File: src/rtl/debug_view_ctrl.sv
// Two-word channel viewer: manual, auto-scrolling or frozen display of NCH channel words,
// with a debounced-by-synchronizer snapshot button and sticky per-channel change flags.
module debug_view_ctrl #(
   parameter int NCH        = 8,
   parameter int W          = 16,
   parameter int SCROLL_DIV = 25000000,
   localparam int SELW      = $clog2(NCH)
) (
   input  logic                clock,
   input  logic                reset_L,
   input  logic [NCH*W-1:0]    chData,
   input  logic [SELW-1:0]     sel,
   input  logic [1:0]          mode,
   input  logic                snap_L,
   output logic [W-1:0]        dispHi,
   output logic [W-1:0]        dispLo,
   output logic [SELW-1:0]     base,
   output logic                frozen,
   output logic [NCH-1:0]      changed,
   output logic [1:0]          dbg_state
);

   localparam int CW = $clog2(SCROLL_DIV);

   typedef enum logic [1:0] {
      ST_LIVE   = 2'd0,
      ST_SCROLL = 2'd1,
      ST_FROZEN = 2'd2
   } state_t;

   state_t             state_q, state_d;
   logic [SELW-1:0]    base_q, base_d, base_p1;
   logic [CW-1:0]      cnt_q, cnt_d;
   logic [W-1:0]       hi_q, hi_d, lo_q, lo_d;
   logic [NCH*W-1:0]   snap_q, snap_d, prev_q, src;
   logic               prev_valid_q;
   logic [NCH-1:0]     changed_q, changed_d, set_v, clr_v;
   logic               frozen_q, frozen_d;
   logic               s1_q, s2_q, s3_q;
   logic               snap_req, capture;

   always_comb begin
      unique case (mode)
         2'b01:   state_d = ST_SCROLL;
         2'b10:   state_d = ST_FROZEN;
         default: state_d = ST_LIVE;
      endcase

      base_p1 = base_q + SELW'(1);

      // Display reads through the pre-edge base, so a new base shows one edge later.
      src  = (state_q == ST_FROZEN) ? snap_q : chData;
      hi_d = src[int'(base_q)*W +: W];
      lo_d = src[int'(base_p1)*W +: W];

      base_d = sel;
      cnt_d  = '0;
      if (state_d == ST_SCROLL) begin
         base_d = base_q;
         if (state_q == ST_SCROLL) begin
            if (cnt_q == CW'(SCROLL_DIV - 1)) begin
               base_d = base_p1;
            end else begin
               cnt_d = cnt_q + CW'(1);
            end
         end
      end

      // Falling edge of the synchronized button, or entry into FROZEN, both take one capture.
      snap_req = s3_q & ~s2_q;
      capture  = snap_req | ((state_q != ST_FROZEN) && (state_d == ST_FROZEN));
      snap_d   = capture ? chData : snap_q;

      set_v = '0;
      clr_v = '0;
      for (int i = 0; i < NCH; i++) begin
         set_v[i] = prev_valid_q && (chData[i*W +: W] != prev_q[i*W +: W]);
         clr_v[i] = (state_q != ST_FROZEN) &&
                    ((SELW'(i) == base_q) || (SELW'(i) == base_p1));
      end
      changed_d = (changed_q & ~clr_v) | set_v;

      frozen_d = (state_d == ST_FROZEN);
   end

   always_ff @(posedge clock or negedge reset_L) begin
      if (!reset_L) begin
         state_q      <= ST_LIVE;
         base_q       <= '0;
         cnt_q        <= '0;
         hi_q         <= '0;
         lo_q         <= '0;
         snap_q       <= '0;
         prev_q       <= '0;
         prev_valid_q <= 1'b0;
         changed_q    <= '0;
         frozen_q     <= 1'b0;
         s1_q         <= 1'b1;
         s2_q         <= 1'b1;
         s3_q         <= 1'b1;
      end else begin
         state_q      <= state_d;
         base_q       <= base_d;
         cnt_q        <= cnt_d;
         hi_q         <= hi_d;
         lo_q         <= lo_d;
         snap_q       <= snap_d;
         prev_q       <= chData;
         prev_valid_q <= 1'b1;
         changed_q    <= changed_d;
         frozen_q     <= frozen_d;
         s1_q         <= snap_L;
         s2_q         <= s1_q;
         s3_q         <= s2_q;
      end
   end

   assign dispHi    = hi_q;
   assign dispLo    = lo_q;
   assign base      = base_q;
   assign frozen    = frozen_q;
   assign changed   = changed_q;
   assign dbg_state = state_q;

endmodule

File: config.mk
export PLATFORM = ihp-sg13g2
export DESIGN_NAME = debug_view_ctrl
export DESIGN_NICKNAME = d
export VERILOG_FILES = /design/src/rtl/debug_view_ctrl.sv
export SDC_FILE = /design/constraint.sdc
export NUM_CORES = 1
export LEC_CHECK = 0
export ABC_CLOCK_PERIOD_IN_PS = 1600
export BUFFER_PORTS_ARGS = -buffer_cell sg13g2_buf_1
export CAP_MARGIN = 20
export CORE_MARGIN = 25
export CORE_UTILIZATION = 56
export CTS_CLUSTER_SIZE = 6
export DETAILED_ROUTE_END_ITERATION = 8
export PLACE_DENSITY = 0.89
export SLEW_MARGIN = 20
export SYNTH_ARGS = -nofsm -noshare
export SYNTH_HDL_FRONTEND = slang
export SYNTH_SLANG_ARGS = --single-unit
File: constraint.sdc
create_clock -name clock -period 1.6 [get_ports clock]
set_input_delay 0.24 -clock clock [delete_from_list [all_inputs] [get_ports clock]]
set_output_delay 0.24 -clock clock [all_outputs]
set_load 0.005 [all_outputs]
File: ihp-sg13g2_excerpts/config.mk
# Some lines of ihp-sg13g2/config.mk
# A value set with ?= is a default, which the design's own settings replace.
export DONT_USE_CELLS += \
sg13g2_lgcp_1 \
sg13g2_sighold \
sg13g2_slgcp_1 \
sg13g2_dfrbp_2
export MIN_ROUTING_LAYER    ?= Metal2
export MAX_ROUTING_LAYER    ?= Metal5
File: ihp-sg13g2_excerpts/tech.lef
# Some lines of ihp-sg13g2/lef/sg13g2_tech.lef
LAYER Metal1
  TYPE ROUTING ;
  DIRECTION HORIZONTAL ;
  PITCH 0.42 ;
  WIDTH 0.16 ;
END Metal1
LAYER Metal2
  TYPE ROUTING ;
  DIRECTION VERTICAL ;
  PITCH 0.48 ;
  WIDTH 0.20 ;
END Metal2
LAYER Metal3
  TYPE ROUTING ;
  DIRECTION HORIZONTAL ;
  PITCH 0.42 ;
  WIDTH 0.20 ;
END Metal3
LAYER Metal4
  TYPE ROUTING ;
  DIRECTION VERTICAL ;
  PITCH 0.48 ;
  WIDTH 0.20 ;
END Metal4
LAYER Metal5
  TYPE ROUTING ;
  DIRECTION HORIZONTAL ;
  PITCH 0.42 ;
  WIDTH 0.20 ;
END Metal5
# Some lines of ihp-sg13g2/lef/sg13g2_stdcell.lef
SITE CoreSite
  CLASS CORE ;
  SIZE 0.48 BY 3.78 ;
END CoreSite
File: ihp-sg13g2_excerpts/setRC.tcl
# Some lines of ihp-sg13g2/setRC.tcl
# kohm/um and pF/um, for estimates until the routed wires are extracted.
set_layer_rc -layer Metal2 -resistance 2.53519E-03 -capacitance 1.69121E-04
set_layer_rc -layer Metal3 -resistance 1.54329E-03 -capacitance 1.82832E-04
set_layer_rc -layer Metal4 -resistance 6.31424E-04 -capacitance 1.66454E-04
set_layer_rc -layer Metal5 -resistance 6.84051E-04 -capacitance 8.57431E-05
set_wire_rc -signal -resistance 2.07259E-03 -capacitance 1.73072E-04
set_wire_rc -clock -resistance 2.48603E-03 -capacitance 1.44812E-04
File: ihp-sg13g2_excerpts/cells.lib
/* An excerpt, not the whole library; the values are those that the flow read. Cells: for some kinds
   of gate, the type with the most total area after synthesis of the first run. Some cells of the
   worst setup path after synthesis of the first run are included. Delay tables are given for some
   arcs of that path, cut to the rows and columns near its slews and loads. Of an arc's conditions,
   only those that set its delay on the path are kept. The other tables are samples, cut to their
   first index points. Other cells, attributes and tables are omitted. */
/* ihp-sg13g2/lib/sg13g2_stdcell_typ_1p20V_25C.lib */
library (sg13g2_stdcell_typ_1p20V_25C) {
  delay_model : table_lookup;
  capacitive_load_unit (1,pf);
  leakage_power_unit : "1pW";
  time_unit : "1ns";
  voltage_unit : "1V";
  nom_temperature : 25;
  nom_voltage : 1.2;
  operating_conditions (sg13g2_stdcell_typ_1p20V_25C) {
    process : 1;
    temperature : 25;
    voltage : 1.2;
  }
  power_lut_template (POWER_7x7ds1) {
    variable_1 : input_transition_time;
    variable_2 : total_output_net_capacitance;
  }
  lu_table_template (TIMING_DELAY_7x7ds1) {
    variable_1 : input_net_transition;
    variable_2 : total_output_net_capacitance;
  }
  power_lut_template (passive_POWER_7x1ds1) {
    variable_1 : input_transition_time;
  }
  cell (sg13g2_a221oi_1) {
    area : 14.5152;
    pin (Y) {
      direction : "output";
      function : "!((A1*A2)+(B1*B2)+C1)";
      timing () {
        related_pin : "B1";
        timing_sense : negative_unate;
        timing_type : combinational;
        when : "(A1 * !A2 * B2 * !C1)";
        cell_rise (TIMING_DELAY_7x7ds1) {
          index_1 ("0.0186, 0.0966, 0.174");
          index_2 ("0.001, 0.0234");
          values ( \
            "0.0954356, 0.296232", \
            "0.122105, 0.32595", \
            "0.141586, 0.351917" \
          );
        }
      }
    }
    pin (A1) {
      direction : "input";
      capacitance : 0.00296655;
    }
    pin (A2) {
      direction : "input";
      capacitance : 0.00300247;
    }
    pin (B1) {
      direction : "input";
      capacitance : 0.00292453;
    }
    pin (B2) {
      direction : "input";
      capacitance : 0.00302059;
    }
    pin (C1) {
      direction : "input";
      capacitance : 0.0028559;
    }
  }
  cell (sg13g2_a22oi_1) {
    area : 10.8486;
    cell_leakage_power : 138.865;
    pin (Y) {
      direction : "output";
      function : "!((A1*A2)+(B1*B2))";
    }
    pin (A1) {
      direction : "input";
      capacitance : 0.00310361;
    }
    pin (A2) {
      direction : "input";
      capacitance : 0.00309569;
    }
    pin (B1) {
      direction : "input";
      capacitance : 0.00303787;
    }
    pin (B2) {
      direction : "input";
      capacitance : 0.00301539;
    }
  }
  cell (sg13g2_and2_1) {
    area : 9.072;
    cell_leakage_power : 137.61;
    pin (X) {
      direction : "output";
      function : "(A*B)";
    }
    pin (A) {
      direction : "input";
      capacitance : 0.00254256;
    }
    pin (B) {
      direction : "input";
      capacitance : 0.00253612;
    }
  }
  cell (sg13g2_buf_2) {
    area : 9.072;
    pin (X) {
      direction : "output";
      function : "A";
      timing () {
        related_pin : "A";
        timing_sense : positive_unate;
        timing_type : combinational;
        cell_rise (TIMING_DELAY_7x7ds1) {
          index_1 ("0.0186, 0.0966, 0.174");
          index_2 ("0.001, 0.0468, 0.078");
          values ( \
            "0.0560683, 0.126202, 0.169967", \
            "0.0935084, 0.164723, 0.20844", \
            "0.117733, 0.190429, 0.234213" \
          );
        }
      }
    }
    pin (A) {
      direction : "input";
      capacitance : 0.00261926;
    }
  }
  cell (sg13g2_dfrbpq_1) {
    area : 48.9888;
    cell_leakage_power : 510.516;
    pin (Q) {
      direction : "output";
      function : "IQ";
    }
    pin (CLK) {
      direction : "input";
      capacitance : 0.00276968;
      internal_power () {
        rise_power (passive_POWER_7x1ds1) {
          index_1 ("0.0186, 0.0966, 0.174");
          values ( \
            "0.0110468, 0.0106605, 0.0106869" \
          );
        }
      }
    }
    pin (D) {
      direction : "input";
      capacitance : 0.00141962;
    }
    pin (RESET_B) {
      direction : "input";
      capacitance : 0.00508666;
    }
    ff (IQ,IQN) {
      clear : "RESET_B'";
      clocked_on : "CLK";
      next_state : "D";
    }
  }
  cell (sg13g2_mux2_1) {
    area : 18.144;
    cell_leakage_power : 246.339;
    pin (X) {
      direction : "output";
      function : "(!S*A0)+(S*A1)";
      timing () {
        related_pin : "A1";
        timing_sense : positive_unate;
        timing_type : combinational;
        cell_fall (TIMING_DELAY_7x7ds1) {
          index_1 ("0.0186, 0.0966, 0.174");
          index_2 ("0.001, 0.0234");
          values ( \
            "0.0969935, 0.171768", \
            "0.128675, 0.204437", \
            "0.152699, 0.230586" \
          );
        }
      }
      internal_power () {
        related_pin : "S";
        rise_power (POWER_7x7ds1) {
          index_1 ("0.0186, 0.0966, 0.174");
          index_2 ("0.001, 0.0234, 0.039");
          values ( \
            "0.00907677, 0.00945737, 0.00948487", \
            "0.00898543, 0.00934673, 0.00940513", \
            "0.00895423, 0.00924473, 0.00930633" \
          );
        }
      }
    }
    pin (A0) {
      direction : "input";
      capacitance : 0.00278055;
    }
    pin (A1) {
      direction : "input";
      capacitance : 0.00288461;
    }
    pin (S) {
      direction : "input";
      capacitance : 0.00505031;
    }
  }
  cell (sg13g2_o21ai_1) {
    area : 9.072;
    pin (Y) {
      direction : "output";
      function : "!((A1+A2)*B1)";
      timing () {
        related_pin : "A2";
        timing_sense : negative_unate;
        timing_type : combinational;
        cell_fall (TIMING_DELAY_7x7ds1) {
          index_1 ("0.0186, 0.0966, 0.174, 0.3294");
          index_2 ("0.001, 0.0234");
          values ( \
            "0.0393224, 0.133673", \
            "0.0625656, 0.168741", \
            "0.0752713, 0.197652", \
            "0.0903018, 0.244209" \
          );
        }
      }
    }
    pin (A1) {
      direction : "input";
      capacitance : 0.00337155;
    }
    pin (A2) {
      direction : "input";
      capacitance : 0.0033406;
    }
    pin (B1) {
      direction : "input";
      capacitance : 0.00320963;
    }
  }
  cell (sg13g2_xor2_1) {
    area : 14.5152;
    cell_leakage_power : 184.817;
    pin (X) {
      direction : "output";
      function : "(A^B)";
    }
    pin (A) {
      direction : "input";
      capacitance : 0.00574527;
    }
    pin (B) {
      direction : "input";
      capacitance : 0.00513561;
    }
  }
}
* Cells and area after synthesis of the first run, for the excerpt's cell types
Cells by type:
- dfrbpq_1 | number 330, area of all instances 16166.3 um^2
- mux2_1 | number 269, area of all instances 4880.7 um^2
- xor2_1 | number 110, area of all instances 1596.7 um^2
- a22oi_1 | number 46, area of all instances 499.0 um^2
- a221oi_1 | number 26, area of all instances 377.4 um^2
- and2_1 | number 35, area of all instances 317.5 um^2
- buf_2 | number 35, area of all instances 317.5 um^2
- o21ai_1 | number 34, area of all instances 308.4 um^2
- other types (25) | number 298, area of all instances 3659.6 um^2
- all cells | number 1183, area of all instances 28123.3 um^2

* Cell delays on the worst setup path before layout of the first run
Ideal clock, no wire load.
Start of the path: path type flip-flop to flip-flop, launch clock arrival 0.0000 ns
Arc by arc:
- dfrbpq_1 | timing arc CLK to Q, edges rise to rise, input transition 0.0000 ns, output load 0.0156 pF, cell delay 0.1899 ns
- nor2b_1 | timing arc B_N to Y, edges rise to rise, input transition 0.0734 ns, output load 0.0027 pF, cell delay 0.1052 ns
- buf_2 | timing arc A to X, edges rise to rise, input transition 0.0483 ns, output load 0.0247 pF, cell delay 0.1068 ns
- buf_2 | timing arc A to X, edges rise to rise, input transition 0.0618 ns, output load 0.0510 pF, cell delay 0.1534 ns
- mux2_1 | timing arc S to X, edges rise to fall, input transition 0.1127 ns, output load 0.0058 pF, cell delay 0.1906 ns
- mux2_1 | timing arc A1 to X, edges fall to fall, input transition 0.0432 ns, output load 0.0029 pF, cell delay 0.1135 ns
- a221oi_1 | timing arc B1 to Y, edges fall to rise, input transition 0.0356 ns, output load 0.0035 pF, cell delay 0.1240 ns
- o21ai_1 | timing arc A2 to Y, edges rise to fall, input transition 0.1169 ns, output load 0.0014 pF, cell delay 0.0680 ns
End of the path: data arrival time 1.0514 ns, data required time 1.4717 ns, path slack 0.4203 ns

==> metrics.md, run 1 <==
| Metric | Value |
|---|---|
| Outcome | completed |
| Max-Cap Viols | 0 |
| CTS H-Tree Depth | 3 |
| Power per Cell Area | 686.7 nW/um^2 |
| Max-slew headroom | 0.8421 |
| Share of layout cells above drive strength 1 | 0.08252 |
| Hold_ws | 30.86 ps |
| GPL Wtd Cong | 0.5337 |
| Slew @ Worst Pin | 395.9 ps |
| Clock root buffer | buf_8 |
| First-pass GRT wire length | 96330 um |
| Final Cycle Share | 0.9618 |
| Tot GR Track Use | 0.1127 |
| Total routed wirelength | 65950 um |
| Antenna Cells | 0 |
| Synthesis-to-layout area growth | 17.21% |
| Port buffer count | 181 |
| WP data arrival | 1740 ps |
| Via density | 7.507 |
| Mapped Cells | 1183 |
| Comb power frac | 0.101 |
| Fmax achieved | 0.6498 GHz |
| Multi-input gate area | 11050 um^2 |
| First-pass DRT Iterations | 5 |
| Power Internal | 18.51 mW |
| Endpoints failing hold | 0 |
| Clock transition at path regs | 30 ps |
| Overflow after GRT | 0 |
| CP dominant cell by count | buf_1 |
| Antenna violations before repair | 0 |
| Hold_sp | snap_L |
| Synth Register Bits | 330 |
| HPWL after DPL | 50850 um |
| Die Ht | 274.1 um |
| Pin count of the biggest net entering global routing | 9 |
| Starting density of the core | 0.5747 |
| Max-fanout violation count | 0 |
| Final min period | 1539 ps |
| Vias in the first global route | 11680 |
| Via count | 11550 |
| Filler Cell Count | 1985 |
| CP peak stage delay | 320 ps |
| Worst setup path start | base[0]$_DFFE_PN0P_ |
| FP Rows | 58 |
| Die Span X | 274.1 um |
| Clock latency at the later pin of the worst-skew pair | 340 ps |
| Syn Nets | 1319 |
| NumNets Final | 1676 |
| RSZ-0062 raised after global routing | false |
| Tap Count | 0 |
| Mapped Avg Cell Area | 23.77 um^2 |
| Unique masters post-synth | 33 |
| Final setup fails | 0 |
| Max Slew Vio Count | 0 |
| Sink Count | 330 |
| Post-CTS setup buffer count | 0 |
| Synth Cell Area | 28130 um^2 |
| CTS Buf Count | 64 |
| Maximum fanout along the worst path | 8 |
| CTS tree | done |
| Core area | 48930 um^2 |
| First-iteration detailed-routing DRC count | 1022 |
| Setup ws final | 61.11 ps |
| Leakage | 1292 nW |
| Endpoint type of the worst setup path | flip-flop |
| Clock Skews | 12.44 ps |
| Total Die Area | 75130 um^2 |
| Drt drc | 0 |
| Register area | 16170 um^2 |
| Cts hold-fix bufs | 0 |
| Clock group share of total power | 0.356 |
| Slowest CP cell | dfrbpq_1 |
| Worst r2r src | base[0]$_DFFE_PN0P_ |
| Switching Share | 0.1825 |
| Final ANT Viol Nets | 0 |
| Pwr Total | 22.64 mW |
| Place WS | -14.84 ps |
| # IOs | 182 |
| Min-delay worst type | in2reg |
| Peak VDD IR | 9.023 mV |
| WS Path Type | reg2reg |
| Routed wire per std cell | 42.85 um |
| Net load switching power | 4.131 mW |
| Reg power frac | 0.543 |
| CTS max path bufs | 3 |
| Sequential-to-total area share from yosys stat | 0.5748 |
| Yosys warning count | 1 |
| Req. time, crit path | 1800 ps |
| Startpoint Class | flip-flop |
| Worst path cell trace | and2_1, nand2_1, buf_1, buf_1, o21ai_1, a22oi_1 |
-- cell type report --
class,instances,share of cell area
sequential,330,0.4904
multi-input combinational,761,0.3351
timing repair buffer,363,0.08746
clock buffer,65,0.08349
inverter,19,0.003302
tie,1,0.0002202
-- metal layers --
metal,share of wire,GRT usage,wire length (um),vias to the layer above
Metal2,0.50,0.2845,32820,5489
Metal5,0.0033,0,218,-
Metal3,0.41,0.1656,27300,745
Metal1,-,-,-,5286
Metal4,0.085,0.01447,5611,33
-- worst max-delay path: cells and delay by family, from the launching register on --
family,cells,cell delay (ps)
and+or+nand+nor,2,530
DFF,1,320
AOI/OAI and AO/OA,2,220
buffers and inverters,2,340
-- cell usage in the layout, fill, tap and decap left out, types with 2 or more instances in the layout --
| cell | netlist | layout |
|---|---|---|
| dfrbpq_1 | 330 | 330 |
| buf_1 | 21 | 310 |
| mux2_1 | 269 | 269 |
| xor2_1 | 110 | 110 |
| buf_16 | 0 | 56 |
| a22oi_1 | 46 | 46 |
| xnor2_1 | 41 | 41 |
| buf_2 | 35 | 40 |
| nor2_1 | 39 | 38 |
| and2_1 | 35 | 35 |
| nand2_1 | 34 | 34 |
| o21ai_1 | 34 | 34 |
| nor4_1 | 28 | 28 |
| nand4_1 | 26 | 26 |
| a221oi_1 | 26 | 26 |
| mux4_1 | 21 | 21 |
| buf_8 | 11 | 18 |
| inv_1 | 16 | 16 |
| nand3_1 | 14 | 14 |
| a21oi_1 | 9 | 9 |
| nand2b_1 | 7 | 7 |
| nor2b_1 | 5 | 4 |
| buf_4 | 5 | 4 |
| inv_2 | 3 | 3 |
| and4_1 | 3 | 3 |
| nor3_1 | 3 | 3 |
| a21o_1 | 3 | 3 |
| nor3_2 | 2 | 2 |
| or4_1 | 2 | 2 |
-- worst paths after layout --
kind	to	depth (start not counted)	slack, ps
setup / recovery	dispLo[0]$_DFF_PN0_	6	60
hold / removal	s1_q$_DFF_PN1_	2	30
setup reg to reg	dispLo[0]$_DFF_PN0_	6	60
hold reg to reg	s2_q$_DFF_PN1_	0	190
max in group asynchronous	prev_q[4]$_DFF_PN0_	4	720
min in group asynchronous	prev_q[16]$_DFF_PN0_	1	340
-- cell families (layout without fill, tap and decap cells) --
logic type,Yosys count,after routing,synth area share
AOI/OAI and AO/OA,118,118,0.04639
and+or+nand+nor,202,202,0.06619
muxes,290,290,0.2020
xor gates and xnor gates,151,151,0.07794
buffers and inverters,91,447,0.03239
DFF,330,330,0.5748
other,1,1,0.0002581
-- power by group through the flow --
stage / combinational [mW] / clock [mW] / sequential [mW]
6_report: 2.28 / 8.06 / 12.3
4_1_cts: 2.26 / 8.04 / 12.3
3_5_place_dp: 2.21 / 0 / 12.3
2_1_floorplan: 1.33 / 0 / 12.2
3_3_place_gp: 2.14 / 0 / 12.3
5_1_grt: 2.44 / 8.36 / 12.3
-- sequential cells by signal, summed over array words and instances, names as in the netlist --
signal        flops
base              3
changed           8
cnt_q            25
dbg_state         1
dispHi           16
dispLo           16
frozen            1
prev_q          128
prev_valid_q      1
s1_q              1
s2_q              1
s3_q              1
snap_q          128
-- stage by stage --
stage / area [um^2] / setup TNS, ps / cells / util
after floorplan: 28130 / 0 / 1183 / -
after global placement: 30200 / 0 / 1473 / 0.6171
after detailed placement: 30200 / -32.85 / 1474 / 0.6172
after CTS: 32960 / 0 / 1539 / 0.6736
after global routing: 32970 / 0 / 1539 / 0.6737
final: 32970 / 0 / 1539 / 0.6737
-- synth_stat cells --
library cell / number / area, um^2
buf_8: 11 / 259.5
dfrbpq_1: 330 / 16170
inv_2: 3 / 21.77
nor2b_1: 5 / 45.36
or3_1: 1 / 12.70
mux2_1: 269 / 4881
nand3_1: 14 / 127.0
nand4_1: 26 / 283.0
xnor2_1: 41 / 595.1
buf_1: 21 / 152.4
and4_1: 3 / 43.55
a21o_1: 3 / 38.10
nand2b_1: 7 / 63.50
nor4_2: 1 / 21.77
or4_1: 2 / 29.03
mux4_1: 21 / 800.2
buf_2: 35 / 317.5
a21oi_1: 9 / 81.65
nor4_1: 28 / 304.8
o21ai_1: 34 / 308.4
nor3_2: 2 / 32.66
nand2_2: 1 / 10.89
buf_4: 5 / 72.58
nor2_1: 39 / 283.0
tiehi: 1 / 7.258
a221oi_1: 26 / 377.4
and2_1: 35 / 317.5
nand3b_1: 1 / 12.70
nor3_1: 3 / 27.22
xor2_1: 110 / 1597
nand2_1: 34 / 246.8
inv_1: 16 / 87.09
a22oi_1: 46 / 499.0
-- timing repair --
item                                   CTS  global route
pin swaps                                0             0
setup endpoints to repair                7             6
endpoints found under the hold margin    0             0
gates resized for setup                  1             2
(Power assumes the default switching activity.)
==> inputs of run 2 (changes only) <==
- HOLD_SLACK_MARGIN: not set -> 0.1
==> metrics.md, run 2 (same netlist as run 1, synthesis figures left out) <==
| Metric | Value |
|---|---|
| Outcome | completed |
| Drt drc | 0 (unchanged) |
| # IOs | 182 (unchanged) |
| Leakage | 1211 nW (-6.3%) |
| Pwr Total | 23.03 mW (+1.7%) |
| Routed wire per std cell | 43.63 um (+1.8%) |
| Via count | 12340 (+6.8%) |
| Clock root buffer | buf_8 |
| Place WS | -14.84 ps (unchanged) |
| Routed length on Metal4 | 7974 um (+42%) |
| Top Registers | prev_q: 128 flops, snap_q: 128 flops, cnt_q: 25 flops |
| Placed inst area | 30200 um^2 (unchanged) |
| Core area | 48930 um^2 (unchanged) |
| First-pass GRT wire length | 105600 um (+9.7%) |
| CTS tree | done |
| CTS Buf Count | 64 (unchanged) |
| Filler Cell Count | 1812 (-8.7%) |
| Final ANT Viol Nets | 0 (unchanged) |
| Max-Cap Viols | 0 (unchanged) |
| Antenna violations before repair | 0 (unchanged) |
| Share of layout cells above drive strength 1 | 0.07669 (-0.005828) |
| Tot GR Track Use | 0.1239 (+0.01125) |
| Clock transition at path regs | 30 ps (about the same) |
| Highest routed layer | Metal5 |
| WS Path Type | reg2reg |
| Max-slew headroom | 0.8519 (+0.009832) |
| Min-delay worst type | in2reg |
| RSZ-0062 raised after global routing | true |
| Wl on Metal2 | 36250 um (+10%) |
| FP Rows | 58 (unchanged) |
| Endpoints failing hold | 0 (unchanged) |
| Tap Count | 0 (unchanged) |
| Total Die Area | 75130 um^2 (unchanged) |
| Final Cycle Share | 0.9695 (+0.007687) |
| Max-fanout violation count | 0 (unchanged) |
| Slew @ Worst Pin | 371.2 ps (-24.65 ps) |
| Pin count of the biggest net entering global routing | 9 (unchanged) |
| Die Ht | 274.1 um (unchanged) |
| Fmax achieved | 0.6447 GHz (-0.79%) |
| Most common cell after layout, fill and taps aside | dfrbpq_1 |
| Clock Skews | 12.65 ps (+0.2137 ps) |
| Total routed wirelength | 72810 um (+10%) |
| Maximum fanout along the worst path | 8 (unchanged) |
| Peak VDD IR | 15.69 mV (+74%) |
| Most frequent cells in the layout | 330 x dfrbpq_1, 310 x buf_1, 269 x mux2_1 |
| Final min period | 1551 ps (+12.30 ps) |
| Final instance area | 35110 um^2 (+6.5%) |
| First-iteration detailed-routing DRC count | 1154 (+13%) |
| Clock latency at the later pin of the worst-skew pair | 340 ps (about the same) |
| WP data arrival | 1740 ps (about the same) |
| Port buffer count | 181 (unchanged) |
| CTS max path bufs | 3 (unchanged) |
| Final setup fails | 0 (unchanged) |
| Power per Cell Area | 655.8 nW/um^2 (-4.5%) |
| Overflow after GRT | 0 (unchanged) |
| Synthesis-to-layout area growth | 24.83% |
| Endpoint type of the worst setup path | flip-flop |
| HPWL after DPL | 50850 um (unchanged) |
| Via density | 7.392 (-1.5%) |
| Setup ws final | 48.81 ps (-12.30 ps) |
| Startpoint Class | flip-flop |
| Starting density of the core | 0.5747 (unchanged) |
| Metal3 wire len | 28280 um (+3.6%) |
| NumNets Final | 1806 (+7.8%) |
| Sink Count | 330 (unchanged) |
| Setup TNS | 0 ps (unchanged) |
| Antenna Cells | 0 (unchanged) |
| GPL Wtd Cong | 0.5337 (unchanged) |
| Req. time, crit path | 1790 ps (about the same) |
| Max Slew Vio Count | 0 (unchanged) |
| CTS H-Tree Depth | 3 (unchanged) |
| Placed Cells | 1474 (unchanged) |
| First-pass DRT Iterations | 5 (unchanged) |
| Vias in the first global route | 12460 (+6.6%) |
| Die Span X | 274.1 um (unchanged) |
| Final non-filler cell total | 1669 (+8.4%) |
[run 2: cell types whose count changed in the layout (fill, tap and decap cells not counted)]
cell / change
dlygate4sd3_1: +130
buf_4: +3
nand2_1: -1
nand2_2: +1
buf_2: -3
[run 2: report_power, final]
| group | switching, mW | internal (mW) | total [mW] |
|---|---|---|---|
| combinational | 1.28 | 1.27 | 2.55 |
| clock | 2.70 | 5.45 | 8.16 |
| sequential | 0.363 | 12.0 | 12.3 |
[run 2: what timing repair did]
| item | 4_1_cts | 5_1_grt |
|---|---|---|
| setup buffers | 0 | 0 |
| gates resized for setup | 1 | 6 |
| hold buffers | 130 | 0 |
| setup endpoints to repair | 7 | 12 |
| endpoints found under the hold margin | 129 | 0 |
| pin swaps | 0 | 0 |
[run 2: cell type report]
class	count	area [um^2]	area share
Sequential cell	330	16170	0.4605
Multi-Input combinational cell	761	11050	0.3148
Timing Repair Buffer	493	5022	0.1430
Clock buffer	65	2752	0.07840
Inverter	19	108.9	0.003101
Tie cell	1	7.258	0.0002067
[run 2: final timing paths]
| kind | end | slack, ps | cells past startpoint | startpoint |
|---|---|---|---|---|
| setup / recovery | dispLo[2]$_DFF_PN0_ | 50 | 6 | base[1]$_DFFE_PN0P_ |
| setup reg to reg | dispLo[2]$_DFF_PN0_ | 50 | 6 | base[1]$_DFFE_PN0P_ |
| hold / removal | prev_q[39]$_DFF_PN0_ | 150 | 2 | chData[39] |
| hold reg to reg | s2_q$_DFF_PN1_ | 190 | 0 | s1_q$_DFF_PN1_ |
| max in group asynchronous | prev_q[1]$_DFF_PN0_ | 700 | 4 | reset_L |
| min in group asynchronous | prev_q[16]$_DFF_PN0_ | 340 | 1 | reset_L |
[run 2: critical path, stage by stage, from the launching register on]
cell	delay, ps
dfrbpq_1	270
buf_1	160
nor2_1	140
buf_1	250
buf_1	260
a221oi_1	190
a22oi_1	150
[run 2: metal layers]
layer	global-route usage	vias to the layer above
Metal5	0.0007234	-
Metal4	0.02707	40
Metal3	0.1700	846
Metal2	0.3162	5918
Metal1	-	5534
[run 2: stage by stage]
stage	hold slack, ps	utilization
after floorplan	183.6	-
after global placement	186.7	0.6171
after detailed placement	192.7	0.6172
after CTS	113.6	0.7169
after global routing	124.3	0.7175
final	146.4	0.7175
==> inputs of run 3 (changes only) <==
- CELL_PAD_IN_SITES_DETAIL_PLACEMENT: not set -> 1
- CELL_PAD_IN_SITES_GLOBAL_PLACEMENT: not set -> 1
- CORE_UTILIZATION: 56 -> 50
- PLACE_DENSITY: 0.89 -> 0.93
- SETUP_SLACK_MARGIN: not set -> 0.4
==> metrics.md, run 3 (same netlist as run 1, synthesis figures left out) <==
| Metric | Value |
|---|---|
| # IOs | 182 (unchanged) |
| HPWL after DPL | 55550 um (+9.3%) |
| Synthesis-to-layout area growth | 38.15% |
| Most common cell after layout, fill and taps aside | dfrbpq_1 |
| Antenna Cells | 0 (unchanged) |
| WP data arrival | 1710 ps (-30 ps) |
| Clock latency at the later pin of the worst-skew pair | 350 ps (about the same) |
| RSZ-0062 raised after global routing | true |
| Clock root buffer | buf_8 |
| Clock Skews | 16.00 ps (+3.345 ps) |
| Most frequent cells in the layout | 317 x dfrbpq_1, 311 x buf_1, 240 x mux2_1 |
| CTS Buf Count | 64 (unchanged) |
| NumNets Final | 1929 (+6.8%) |
| Fmax achieved | 0.6614 GHz (+2.6%) |
| WS Path Type | reg2reg |
| Max Slew Vio Count | 0 (unchanged) |
| Pin count of the biggest net entering global routing | 9 (unchanged) |
| Peak VDD IR | 8.934 mV (-43%) |
| CTS H-Tree Depth | 3 (unchanged) |
| Leakage | 1246 nW (+2.9%) |
| Die Span X | 287.2 um (+4.8%) |
| Starting density of the core | 0.5071 (-0.06762) |
| FP Rows | 62 (+6.9%) |
| Slew @ Worst Pin | 422.9 ps (+51.65 ps) |
| Wl on Metal2 | 53430 um (+47%) |
| Maximum fanout along the worst path | 8 (unchanged) |
| Final instance area | 38860 um^2 (+11%) |
| Metal3 wire len | 37860 um (+34%) |
| Max-slew headroom | 0.8313 (-0.02060) |
| Clock transition at path regs | 30 ps (about the same) |
| Total Die Area | 82470 um^2 (+9.8%) |
| Port buffer count | 181 (unchanged) |
| Die Ht | 287.2 um (+4.8%) |
| Min-delay worst type | in2reg |
| First-pass DRT Iterations | 5 (unchanged) |
| Routed wire per std cell | 60.19 um (+38%) |
| Endpoints failing hold | 0 (unchanged) |
| CTS max path bufs | 3 (unchanged) |
| Via density | 8.171 (+11%) |
| Placed inst area | 30320 um^2 (+0.37%) |
| Power per Cell Area | 628.5 nW/um^2 (-4.2%) |
| Core area | 55460 um^2 (+13%) |
| Max-Cap Viols | 0 (unchanged) |
| GPL Wtd Cong | 0.5486 (+2.8%) |
| Max-fanout violation count | 0 (unchanged) |
| Drt drc | 0 (unchanged) |
| CTS tree | done |
| Top Registers | prev_q: 128 flops, snap_q: 128 flops, cnt_q: 25 flops |
| Final Cycle Share | 0.9449 (-0.02458) |
| Outcome | completed |
| Final min period | 1512 ps (-39.33 ps) |
| Tot GR Track Use | 0.1474 (+0.02349) |
| Req. time, crit path | 1800 ps (about the same) |
| First-iteration detailed-routing DRC count | 2063 (+79%) |
| Setup TNS | 0 ps (unchanged) |
| Tap Count | 0 (unchanged) |
| Vias in the first global route | 13740 (+10%) |
| Endpoint type of the worst setup path | flip-flop |
| Total routed wirelength | 107900 um (+48%) |
| Final ANT Viol Nets | 0 (unchanged) |
| Startpoint Class | flip-flop |
| Antenna violations before repair | 0 (unchanged) |
| First-pass GRT wire length | 131500 um (+24%) |
| Share of layout cells above drive strength 1 | 0.1920 (+0.1153) |
| Final setup fails | 0 (unchanged) |
| Overflow after GRT | 0 (unchanged) |
| Routed length on Metal4 | 16210 um (+100%) |
| Via count | 14640 (+19%) |
| Sink Count | 330 (unchanged) |
==> run 3: cell count changes in the layout (fill, tap and decap cells not counted), moves of 21 or more <==
cell,delta
buf_2,+21
buf_16,+40
buf_8,+52
mux2_2,+29
mux2_1,-29
==> run 3: per-stage QoR <==
step           worst slack [ps]  hold slack [ps]  utilization  total power, mW  cells
2_1_floorplan             420.3            183.6            -            13.54   1183
3_3_place_gp              159.3            192.3       0.5465            14.52   1476
3_5_place_dp              84.91            188.7       0.5466            14.64   1477
4_1_cts                   197.6            109.8       0.6538            23.19   1718
5_1_grt                   29.09            114.5       0.7006            24.76   1792
6_report                  88.15            143.4       0.7006            24.42   1792
==> run 3: path summary, 6_finish.rpt <==
path,from,slack (ps),cells after the start,endpoint
setup / recovery,frozen$_DFF_PN0_,90,7,dispHi[12]$_DFF_PN0_
hold / removal,chData[91],140,2,prev_q[91]$_DFF_PN0_
setup reg to reg,frozen$_DFF_PN0_,90,7,dispHi[12]$_DFF_PN0_
hold reg to reg,s1_q$_DFF_PN1_,200,0,s2_q$_DFF_PN1_
max in group asynchronous,reset_L,640,4,snap_q[121]$_DFFE_PN0P_
min in group asynchronous,reset_L,350,1,prev_q[38]$_DFF_PN0_
==> run 3: worst max-delay path: stages (launching register included) <==
cell      delay [ps]
dfrbpq_2         190
nor2b_2          110
buf_8            120
buf_2            130
mux2_2           230
mux2_1           140
a221oi_1         280
o21ai_1          160
==> run 3: cell type report <==
type,instances,area (um^2)
inverters,19,119.8
multi-input cells,761,11410
fillers,2832,16600
repair buffers,616,8373
flip-flops and latches,330,16190
tie cells,1,7.258
clock buffers,65,2752
==> run 3: metal layers <==
layer   track usage  part of all wire
Metal5    0.0009641            0.0032
Metal4      0.03841              0.15
Metal3       0.1902              0.35
Metal2       0.3848              0.50
==> run 3: power breakdown <==
group          switching [mW]  internal, mW  total [mW]
sequential              0.476          12.0        12.4
clock                    3.04          5.46        8.50
combinational            1.77          1.72        3.49
==> run 3: repair_timing <==
action,CTS,global route
setup buffers,48,74
hold buffers,128,0
endpoints found under the hold margin,128,0
resized for setup,133,253
setup endpoints to repair,143,179
pin swaps,48,72
